**config.mk**
```make
export PLATFORM = ihp-sg13g2
export DESIGN_NAME = register_file_mp_flat
export DESIGN_NICKNAME = d
export VERILOG_FILES = /design/src/rtl/register_file_mp_if.sv /design/src/rtl/register_file_mp.sv /design/src/flat_wrapper.sv
export SDC_FILE = /design/constraint.sdc
export NUM_CORES = 1
export LEC_CHECK = 0
export BUFFER_PORTS_ARGS = -buffer_cell sg13g2_buf_2
export CORE_ASPECT_RATIO = 1.1
export CORE_MARGIN = 20
export CORE_UTILIZATION = 35
export CTS_CLUSTER_DIAMETER = 40
export DETAILED_ROUTE_END_ITERATION = 16
export GPL_TIMING_DRIVEN = 0
export SETUP_SLACK_MARGIN = 0.2
export SYNTH_ARGS = -nofsm -noshare
export SYNTH_HDL_FRONTEND = slang
export SYNTH_SLANG_ARGS = --single-unit
export TNS_END_PERCENT = 100
```
**constraint.sdc**
```tcl
create_clock -name iClkX2 -period 1.95 [get_ports iClkX2]
set_input_delay 0.195 -clock iClkX2 [delete_from_list [all_inputs] [get_ports iClkX2]]
set_output_delay 0.195 -clock iClkX2 [all_outputs]
set_load 0.02 [all_outputs]
```
**src/rtl/register_file_mp_if.sv**
```systemverilog
// Register-file access bundle: read ports, the single write port and the
// registered results, grouped so datapath stages can hand it around as one.
interface register_file_mp_if #(
  parameter int DATA_WIDTH = 32,
  parameter int ADDR_WIDTH = 5,
  parameter int NUM_READ   = 2
);

  logic [NUM_READ*ADDR_WIDTH-1:0] iAddrRead;
  logic [NUM_READ-1:0]            iEnRead;
  logic [ADDR_WIDTH-1:0]          iAddrWrite;
  logic [DATA_WIDTH-1:0]          iDataWrite;
  logic                           iEnWrite;
  logic [NUM_READ*DATA_WIDTH-1:0] oDataRead;
  logic [NUM_READ-1:0]            oValidRead;
  logic                           oBusy;

  modport master (
    output iAddrRead, iEnRead, iAddrWrite, iDataWrite, iEnWrite,
    input  oDataRead, oValidRead, oBusy
  );

  modport slave (
    input  iAddrRead, iEnRead, iAddrWrite, iDataWrite, iEnWrite,
    output oDataRead, oValidRead, oBusy
  );

endinterface

```
**src/rtl/register_file_mp.sv**
```systemverilog
// Multi-read-port, single-write-port register file with write-to-read bypass,
// optional hardwired zero register and a post-reset clear sweep.
module register_file_mp #(
  parameter int DATA_WIDTH = 32,
  parameter int ADDR_WIDTH = 5,
  parameter int NUM_READ   = 2,
  parameter int ZERO_REG   = 1,
  parameter int BYPASS     = 1
) (
  input logic                iClkX2,
  input logic                iRst_n,
  register_file_mp_if.slave  bus
);

  localparam int DEPTH = 1 << ADDR_WIDTH;
  localparam logic [ADDR_WIDTH:0] SWEEP_STEP = {{ADDR_WIDTH{1'b0}}, 1'b1};

  typedef enum logic {
    CLEAR,
    RUN
  } state_t;

  state_t                         state;
  logic [ADDR_WIDTH:0]            sweep_count;
  logic [ADDR_WIDTH:0]            sweep_next;
  logic [DATA_WIDTH-1:0]          regs [DEPTH];
  logic [DATA_WIDTH-1:0]          read_result [NUM_READ];
  logic [NUM_READ*DATA_WIDTH-1:0] data_read;
  logic [NUM_READ-1:0]            valid_read;
  logic                           busy;
  logic                           write_zero;
  logic                           write_ok;

  assign write_zero = (ZERO_REG != 0) && (bus.iAddrWrite == '0);
  assign write_ok   = (state == RUN) && bus.iEnWrite && !write_zero;
  assign sweep_next = sweep_count + SWEEP_STEP;

  // Per-port read selection: zero register, then same-cycle bypass, then array.
  always_comb begin
    for (int p = 0; p < NUM_READ; p++) begin
      logic [ADDR_WIDTH-1:0] addr;
      addr = bus.iAddrRead[p*ADDR_WIDTH +: ADDR_WIDTH];
      read_result[p] = regs[addr];
      if ((ZERO_REG != 0) && (addr == '0)) begin
        read_result[p] = '0;
      end else if ((BYPASS != 0) && write_ok && (bus.iAddrWrite == addr)) begin
        read_result[p] = bus.iDataWrite;
      end
    end
  end

  // Sweep counter MSB marks the last cleared entry, so the counter parks in RUN.
  always_ff @(posedge iClkX2) begin
    if (!iRst_n) begin
      state       <= CLEAR;
      sweep_count <= '0;
      busy        <= 1'b1;
      data_read   <= '0;
      valid_read  <= '0;
    end else begin
      for (int p = 0; p < NUM_READ; p++) begin
        valid_read[p] <= bus.iEnRead[p];
        if (bus.iEnRead[p]) begin
          data_read[p*DATA_WIDTH +: DATA_WIDTH] <= (state == CLEAR) ? '0 : read_result[p];
        end
      end
      case (state)
        CLEAR: begin
          sweep_count <= sweep_next;
          if (sweep_next[ADDR_WIDTH]) begin
            state <= RUN;
            busy  <= 1'b0;
          end
        end
        RUN: begin
          state <= RUN;
        end
        default: begin
          state <= CLEAR;
        end
      endcase
    end
  end

  always_ff @(posedge iClkX2) begin
    if (iRst_n) begin
      if (state == CLEAR) begin
        regs[sweep_count[ADDR_WIDTH-1:0]] <= '0;
      end else if (write_ok) begin
        regs[bus.iAddrWrite] <= bus.iDataWrite;
      end
    end
  end

  assign bus.oDataRead  = data_read;
  assign bus.oValidRead = valid_read;
  assign bus.oBusy      = busy;

endmodule

```
**src/flat_wrapper.sv**
```systemverilog
// flat-port wrapper written by rule: the top's interface ports become plain ports
module register_file_mp_flat 
#(
  parameter int DATA_WIDTH = 32,
  parameter int ADDR_WIDTH = 5,
  parameter int NUM_READ   = 2,
  parameter int ZERO_REG   = 1,
  parameter int BYPASS     = 1
)
  (iClkX2, iRst_n, bus_iAddrRead, bus_iEnRead, bus_iAddrWrite, bus_iDataWrite, bus_iEnWrite, bus_oDataRead, bus_oValidRead, bus_oBusy);
  register_file_mp_if #(.DATA_WIDTH(DATA_WIDTH), .ADDR_WIDTH(ADDR_WIDTH), .NUM_READ(NUM_READ)) bus_i ();
  input logic iClkX2;
  input logic iRst_n;
  input wire logic [$bits(bus_i.iAddrRead)-1:0] bus_iAddrRead;
  input wire logic [$bits(bus_i.iEnRead)-1:0] bus_iEnRead;
  input wire logic [$bits(bus_i.iAddrWrite)-1:0] bus_iAddrWrite;
  input wire logic [$bits(bus_i.iDataWrite)-1:0] bus_iDataWrite;
  input wire logic [$bits(bus_i.iEnWrite)-1:0] bus_iEnWrite;
  output wire logic [$bits(bus_i.oDataRead)-1:0] bus_oDataRead;
  output wire logic [$bits(bus_i.oValidRead)-1:0] bus_oValidRead;
  output wire logic [$bits(bus_i.oBusy)-1:0] bus_oBusy;
  assign bus_i.iAddrRead = bus_iAddrRead;
  assign bus_i.iEnRead = bus_iEnRead;
  assign bus_i.iAddrWrite = bus_iAddrWrite;
  assign bus_i.iDataWrite = bus_iDataWrite;
  assign bus_i.iEnWrite = bus_iEnWrite;
  assign bus_oDataRead = bus_i.oDataRead;
  assign bus_oValidRead = bus_i.oValidRead;
  assign bus_oBusy = bus_i.oBusy;
  register_file_mp #(.DATA_WIDTH(DATA_WIDTH), .ADDR_WIDTH(ADDR_WIDTH), .NUM_READ(NUM_READ), .ZERO_REG(ZERO_REG), .BYPASS(BYPASS)) u_core (.iClkX2(iClkX2), .iRst_n(iRst_n), .bus(bus_i));
endmodule
```
Yosys cells after proc, flatten, opt, wreduce, memory -nomap -nowiden
Memories as Yosys holds them, arrays and structs flattened.
Cells that the tools add are included.

word-level totals
  bits in registers = 74
  bits in latches = 0
  RAM bits = 1024
  memory bits (read-only) = 0
  input port bits = 52
  output and inout port bits = 67
  memories kept = 1

cells by class
  $add $sub $neg = 1
  multipliers = 0
  div/mod/pow operators = 0
  magnitude comparators = 0
  eq/ne operators = 2
  shifts and indexed selects = 0
  multiplexer cells = 18
  bitwise gates (word level) = 1
  reductions and logical operators = 10

memories
  memory       words  width  rd ports  clocked after Yosys merged registers in  write ports  line                    source
  u_core.regs  32     32     2         0                                        1            register_file_mp.sv:26  logic [DATA_WIDTH-1:0] regs [DEPTH];

operators by type and width
  kind                                          count
  two-way mux 32 bit                            7
  OR reduction 32 bit                           1
  zero test 5 bit                               3
  == test 5 bit                                 2
  two-way mux 1 bit                             9
  adder 6 x 1 -> 6 bit (second input constant)  1
  two-way mux 5 bit                             1
  logical AND 1 bit                             4
  one-hot mux 1 bit (2 select lines)            1
  AND reduction 2 bit                           1
  zero test 1 bit                               1
  NOT 1 bit                                     1

Logic depth before layout (Yosys ltp)
Gate-level depths: netlist of run 1.

  depth after elaboration = 9
  depth in mapped cells = 12
  gate-level depth less buffers = 6

Worst setup path before layout of run 1
OpenSTA, ideal clock, no wires.

  path kind = input-to-reg
  from = input port bus_iAddrWrite[3]
  to = memory u_core.regs[4][10]
  arrival = 1.435 ns
  required time = 1.828 ns
  path slack = 0.393 ns
  cell stages on the path = 12
  cells stage by stage = buf_4 > nor4_2 > a21o_2 > buf_8 > o21ai_1 > and2_1 > buf_2 > buf_8 > and3_1 > buf_4 > buf_8 > mux2_1

between the ends
  cells in the longest elaborated chain, start to end = 9
  elaborated cells between the ends (all ways) = 11

ends and longest elaborated chain
  what                                                               line                    source
  start, declared                                                    flat_wrapper.sv:16      input wire logic [$bits(bus_i.iAddrWrite)-1:0] bus_iAddrWrite;
  zero test 5 bit                                                    register_file_mp.sv:34  assign write_zero = (ZERO_REG != 0) && (bus.iAddrWrite == '0);
  zero test 1 bit                                                    register_file_mp.sv:35  assign write_ok = (state == RUN) && bus.iEnWrite && !write_zero;
  logical AND 1 bit                                                  register_file_mp.sv:35
  two-way mux 1 bit                                                  register_file_mp.sv:89  end else if (write_ok) begin
  two-way mux 1 bit                                                  register_file_mp.sv:87  if (state == CLEAR) begin
  two-way mux 1 bit                                                  register_file_mp.sv:86  if (iRst_n) begin
  two-way mux 1 bit (not written as such)                            register_file_mp.sv:90  regs[bus.iAddrWrite] <= bus.iDataWrite;
  OR reduction 32 bit (no source line)                               n/a
  two-way mux 32 bit (no source line), or another cell as far along  n/a
  end, declared                                                      register_file_mp.sv:26

Parallel ways exist; a longest one is shown, timed or not.

Final worst setup path of run 1
  from = register u_core.state
  to = memory u_core.regs[15][23]

between the ends
  cells in the longest elaborated chain, start to end = 8
  elaborated cells between the ends (all ways) = 13

ends and longest elaborated chain
  what                                                               line                    source
  start, declared                                                    register_file_mp.sv:23  state_t state;
  start signal, assigned                                             register_file_mp.sv:55  state <= CLEAR;
  start signal, assigned                                             register_file_mp.sv:71  state <= RUN;
  start signal, assigned                                             register_file_mp.sv:76  state <= RUN;
  logical AND 1 bit (2 in series)                                    register_file_mp.sv:35
  two-way mux 1 bit                                                  register_file_mp.sv:89
  two-way mux 1 bit                                                  register_file_mp.sv:87
  two-way mux 1 bit                                                  register_file_mp.sv:86
  two-way mux 1 bit (not written as such)                            register_file_mp.sv:90
  OR reduction 32 bit (no source line)                               n/a
  two-way mux 32 bit (no source line), or another cell as far along  n/a

Parallel ways exist; a longest one is shown, timed or not.

==> flow_summary.json, run 1 <==
{
  "clock-skew-final_ns": 0.0312,
  "combinationalPowerShare_pct": 7.3,
  "cp_max_fo": 6,
  "final_util_pct": 48.4,
  "num-fill-cells": 15803,
  "seq_area_um2": 53800,
  "num_tap_cells": 0,
  "rows": 153,
  "max_freq_ghz": 0.491,
  "insertion_delay_ns": 0.47,
  "cp-end-kind": "flip-flop",
  "fp.dieH_um": 623,
  "layout-drive-gt1-share_pct": 20.9,
  "grt_overflow": 0,
  "die_w_um": 570,
  "ys.flop_type": "dfrbpq_1",
  "dp.cells": 5866,
  "cts_tree": "built",
  "violations": "fanout limit, setup timing",
  "fin_crit_ns": 2.03,
  "io_buffer_count": 101,
  "yosysTopAreaCell": "dfrbpq_1",
  "p_seq_share_pct": 45.8,
  "netlist_area_um2": 108000,
  "timing.final.ws_setup_ns": -0.0847,
  "holdPathStages": 4,
  "required_ns": 2.29,
  "hold_ws_ns": 0.180,
  "ant_nets": 0,
  "status": "finished with violations",
  "slew-limit-headroom_pct": 68.2,
  "num_vias": 50484,
  "area_delta_synth_final_pct": 37.0,
  "switchingPower_mw": 12.3,
  "p_int_mw": 54.9,
  "fp.dieArea_um2": 355000,
  "yosys_warnings": 1,
  "grt_max_degree": 17,
  "hold_viol_final": 0,
  "ys_seq_area_share_pct": 49.8,
  "io_pins": 119,
  "synth-seq-cells": 1098,
  "wl_per_cell_um": 68.4,
  "slew_viol_final": 0,
  "core_area_um2": 306000,
  "drt-pass1-iter-count": 7,
  "routed_wl_um": 446000,
  "cts_root_buffer": "buf_16",
  "initial_utilization_pct": 35.3,
  "antenna_found_initial": 10,
  "fin_cells": 6520,
  "cts_made_buffers": 249,
  "numClockSinks": 1098,
  "clkTransAtPathRegs_ns": 0.02,
  "pwr-share-clk_pct": 46.9,
  "dp_hpwl_um": 340000,
  "grt_pass1_wl_um": 554000,
  "via_per_inst": 7.74,
  "switching_share_pct": 18.4,
  "avgSynthCellArea_um2": 25.4,
  "setup_viol": 103,
  "synth_cell_types": 38,
  "netlist_instances": 4261,
  "worstSetupPathType": "flip-flop to flip-flop",
  "p_leak_nw": 11400,
  "drc": 0,
  "gp_congestion": 0.571,
  "rsz0062_at_grt": "true",
  "synth.most_common_cell": "mux2_1",
  "worst_ir_drop_vdd_mv": 13.3,
  "nNetsFinal": 6409,
  "grt_pass1_vias": 45631,
  "r2r_cells": 18,
  "fin_crit_sh_pct": 104,
  "startpoint_type": "flip-flop",
  "drt_iter0_drc": 6713,
  "yosysTopAreaCellShare_pct": 49.8,
  "synth.top_cells.by_count": "mux2_1, dfrbpq_1, mux4_1",
  "htree_levels": 5,
  "clock_path_buffers": 4,
  "critical_path_arrival_ns": 2.38,
  "setup_tns_ns": -3.04,
  "max_cap_viol_count": 0,
  "multi_input_area_um2": 48500,
  "synth_area_leaders": "dfrbpq_1, mux2_1, mux4_1",
  "track_usage_pct": 15.5,
  "fanout_violations": 1,
  "hp-class": "input pin to flip-flop",
  "power_density_nw_per_um2": 454,
  "worst_pin_slew_ns": 0.798,
  "power_mw": 67.2
}
## power by group through the flow
| stage | sequential [mW] | combinational (mW) | clock (mW) |
|---|---|---|---|
| floorplan | 31.0 | 2.32 | 0 |
| global placement | 31.0 | 3.83 | 0 |
| detailed placement | 31.1 | 4.16 | 0 |
| CTS | 30.8 | 4.57 | 31.2 |
| global route | 30.8 | 4.93 | 32.1 |
| finish | 30.8 | 4.91 | 31.5 |
## metrics by stage
| step | instance area (µm²) | worst slack (ns) |
|---|---|---|
| floorplan | 116000 | 0.393 |
| global placement | 117000 | -1.18 |
| detailed placement | 120000 | -2.63 |
| CTS | 143000 | -0.00788 |
| global route | 148000 | -0.106 |
| finish | 148000 | -0.0847 |
## registers in the layout, summed over array words and instances (netlist names)
name	count
u_core.bus.oBusy	1
u_core.sweep_count	6
u_core.bus.oDataRead	64
u_core.bus.oValidRead	2
u_core.state	1
u_core.regs	1024
## cells in the final DEF (no fill, tap or decap), types with 4 or more instances in the layout
| cell | n |
|---|---|
| a21o_1 | 9 |
| buf_16 | 507 |
| xor2_1 | 6 |
| or2_1 | 11 |
| buf_4 | 186 |
| inv_1 | 54 |
| buf_8 | 240 |
| nor2_2 | 4 |
| inv_2 | 42 |
| buf_1 | 291 |
| and2_1 | 82 |
| and3_1 | 4 |
| and4_1 | 6 |
| nor3_1 | 14 |
| inv_4 | 27 |
| xnor2_1 | 9 |
| a21oi_1 | 66 |
| dlygate4sd3_1 | 33 |
| mux2_1 | 1220 |
| nand2_1 | 151 |
| nand4_1 | 33 |
| mux4_1 | 450 |
| nand3_1 | 39 |
| a221oi_1 | 71 |
| nand2_2 | 10 |
| nand2b_1 | 57 |
| a22oi_1 | 77 |
| nor4_1 | 7 |
| buf_2 | 324 |
| nor2b_1 | 51 |
| a21oi_2 | 5 |
| nor2_1 | 59 |
| nor4_2 | 7 |
| dfrbpq_1 | 1097 |
| or4_1 | 4 |
| o21ai_1 | 157 |
| tiehi | 1098 |
## cell type report
cell class	instances	area share, %
flip-flops and latches	1098	36.3
multi-input cells	2619	32.7
repair buffers	748	9.45
clock buffers	307	8.95
plain buffers	526	6.55
tie cells	1098	5.38
clock inverters	106	0.534
inverters	17	0.0686
diodes	1	0.00368
## routing by layer
| metal | track usage, % | vias to the layer above | wire (µm) |
|---|---|---|---|
| Metal5 | 0.904 | - | 9300 |
| Metal4 | 7.04 | 526 | 77500 |
| Metal3 | 23.0 | 4601 | 180000 |
| Metal2 | 32.4 | 24640 | 179000 |
| Metal1 | - | 20717 | - |
## kinds of logic after synthesis
logic type,share of synthesized area [%]
buf+inv,5.53
simple gates,4.38
xor+xnor,0.201
compound gates,3.80
flops,49.8
mux,36.3
other cells,0.00671
## worst max-delay path: stages (launching register included)
cell and delay [ns]:
dfrbpq_2 0.19, buf_8 0.08, buf_16 0.06, nand2_2 0.04, a21o_2 0.14, buf_8 0.08
buf_16 0.07, buf_1 0.07, buf_2 0.08, o21ai_1 0.17, buf_1 0.14, nand2_2 0.08
buf_2 0.09, nand3_1 0.06, buf_8 0.11, buf_8 0.08, buf_16 0.07, buf_4 0.11
mux2_1 0.17
## timing repair
action                                   CTS  global route
hold buffers                              33             0
cloned                                     0             0
resized for setup                       1157           329
setup buffers                             79           128
pin swaps                                 41            27
endpoints found under the setup margin  1088          1069
hold endpoints to repair                  60             0
## final timing paths
| kind | start | endpoint | slack (ns) |
|---|---|---|---|
| worst max-delay path | u_core.state | u_core.regs[15][23] | -0.08 |
| worst min-delay path | iRst_n | u_core.state | 0.18 |
| worst max register to register | u_core.state | u_core.regs[15][23] | -0.08 |
| worst min register to register | u_core.bus.oDataRead[8] | u_core.bus.oDataRead[8] | 0.28 |
No activity file was read; power rests on OpenSTA's default activity.
==> inputs of run 2 (changes only) <==
- CTS_BUF_LIST: unset -> sg13g2_buf_8
==> run 2 against run 1 <==
Against the previous run:
- the run still ends with fanout limit, setup timing unresolved
- clock power shrank 40%
- critical endpoint is now u_core.bus.oDataRead[43]
- first-iteration DRC count rose by 2.4%
- sequential cell count did not move
- largest cell class unchanged
- highest routed layer unchanged
==> flow_summary.json, run 2 (synthesis results as in run 1) <==
{
  "timing.final.ws_setup_ns": -0.0421,
  "dp_hpwl_um": 340000,
  "drc": 0,
  "antenna_found_initial": 10,
  "switchingPower_mw": 10.6,
  "cts_made_buffers": 249,
  "combinationalPowerShare_pct": 8.9,
  "required_ns": 2.34,
  "largest_register_ffs": 1024,
  "area_delta_synth_final_pct": 31.0,
  "layout-drive-gt1-share_pct": 20.7,
  "core_area_um2": 306000,
  "clock_path_buffers": 4,
  "switching_share_pct": 19.4,
  "cp-end-kind": "flip-flop",
  "drt-pass1-iter-count": 5,
  "grt_max_degree": 17,
  "p_leak_nw": 11500,
  "final_cell_mix": "mux2_1, tiehi, dfrbpq_1",
  "wl_per_cell_um": 67.8,
  "ant_nets": 0,
  "numClockSinks": 1098,
  "layout_commonest_cell": "mux2_1",
  "rows": 153,
  "status": "finished with violations",
  "die_w_um": 570,
  "fanout_violations": 1,
  "fin_crit_sh_pct": 102,
  "regMostFlops": "u_core.regs",
  "slew-limit-headroom_pct": 71.6,
  "htree_levels": 5,
  "grt_pass1_wl_um": 548000,
  "rsz0062_at_grt": "true",
  "grt_overflow": 0,
  "fin_crit_ns": 1.99,
  "routed_wl_um": 443000,
  "startpoint_type": "input pin",
  "track_usage_pct": 15.3,
  "io_pins": 119,
  "insertion_delay_ns": 0.53,
  "cp_max_fo": 8,
  "p_seq_share_pct": 56.3,
  "clkTransAtPathRegs_ns": 0.03,
  "pwr-share-clk_pct": 34.8,
  "grt_pass1_vias": 45240,
  "num_tap_cells": 0,
  "io_buffer_count": 101,
  "initial_utilization_pct": 35.3,
  "clock-skew-final_ns": 0.0351,
  "cts_tree": "built",
  "cts_root_buffer": "buf_8",
  "worst_ir_drop_vdd_mv": 6.36,
  "via_per_inst": 7.71,
  "hp-class": "input pin to flip-flop",
  "nNetsFinal": 6412,
  "setup_viol": 25,
  "slew_viol_final": 0,
  "num_vias": 50263,
  "critical_path_arrival_ns": 2.38,
  "worstSetupPathType": "input pin to flip-flop",
  "setup_tns_ns": -0.297,
  "gp_congestion": 0.571,
  "violations": "fanout limit, setup timing",
  "worst_pin_slew_ns": 0.712,
  "max_freq_ghz": 0.502,
  "hold_viol_final": 0,
  "power_density_nw_per_um2": 386,
  "p_int_mw": 44.0,
  "fp.dieH_um": 623,
  "max_cap_viol_count": 0,
  "fp.dieArea_um2": 355000,
  "drt_iter0_drc": 6873,
  "num-fill-cells": 16475,
  "power_mw": 54.6
}
run 2: cell types whose count changed in the layout (fill, tap and decap cells not counted), sizes merged:
cell | previous run | this run
dlygate4sd3 | 33 | 35
inv | 123 | 142
buf | 1548 | 1530
run 2: power groups by stage:
stage | Sequential, mW | Clock (mW) | Combinational (mW)
2_1_floorplan | 31.0 | 0 | 2.32
3_3_place_gp | 31.0 | 0 | 3.83
3_5_place_dp | 31.1 | 0 | 4.16
4_1_cts | 30.8 | 18.6 | 4.47
5_1_grt | 30.7 | 19.7 | 4.89
6_report | 30.8 | 19.0 | 4.87
run 2: path summary, 6_finish.rpt:
kind | to | from | slack [ns] | cells past startpoint
worst min register to register | u_core.bus.oDataRead[8] | u_core.bus.oDataRead[8] | 0.28 | 2
worst max register to register | u_core.regs[9][28] | u_core.state | -0.02 | 17
worst min-delay path | u_core.bus.oValidRead[1] | iRst_n | 0.15 | 3
worst max-delay path | u_core.bus.oDataRead[43] | bus_iAddrRead[8] | -0.04 | 9
run 2: through the flow:
step	setup WS (ns)	utilization, %	std cells	hold slack, ns	instance area [µm²]
after detailed placement	-2.63	39.2	5866	0.277	120000
after global routing	-0.0977	46.2	6522	0.0721	142000
after floorplan	0.393	-	5358	0.264	116000
after CTS	0.0368	43.8	6362	0.00531	134000
final	-0.0421	46.2	6523	0.153	142000
after global placement	-1.18	38.2	5459	0.274	117000
run 2: layer usage:
layer   wire length (µm)  GRT usage [%]  vias up
Metal4             74500           6.46      539
Metal2            178000           32.4    24609
Metal5             11700           1.26        -
Metal1                 -              -    20693
Metal3            178000           22.5     4422
run 2: timing repair:
item,in CTS,in global routing
hold buffers,33,2
pin swaps,37,27
endpoints found under the setup margin,1088,1054
hold endpoints to repair,69,2
resized for setup,949,505
setup buffers,50,158
run 2: worst max-delay path, stage by stage:
cell and delay [ns]:
buf_2 0.16, buf_8 0.16, nor3_1 0.12, buf_1 0.19
buf_1 0.25, buf_2 0.38, a221oi_1 0.23, a221oi_1 0.51
nand2b_1 0.17
run 2: cell type report:
class / instances / area (µm²) / share of cell area, %
inverters: 17 / 98.0 / 0.0692
flip-flops and latches: 1098 / 53800 / 38.0
clock buffers: 288 / 6790 / 4.80
tie cells: 1098 / 7970 / 5.63
clock inverters: 125 / 1010 / 0.715
plain buffers: 526 / 9700 / 6.85
multi-input cells: 2619 / 48500 / 34.2
diodes: 1 / 5.44 / 0.00384
repair buffers: 751 / 13800 / 9.72
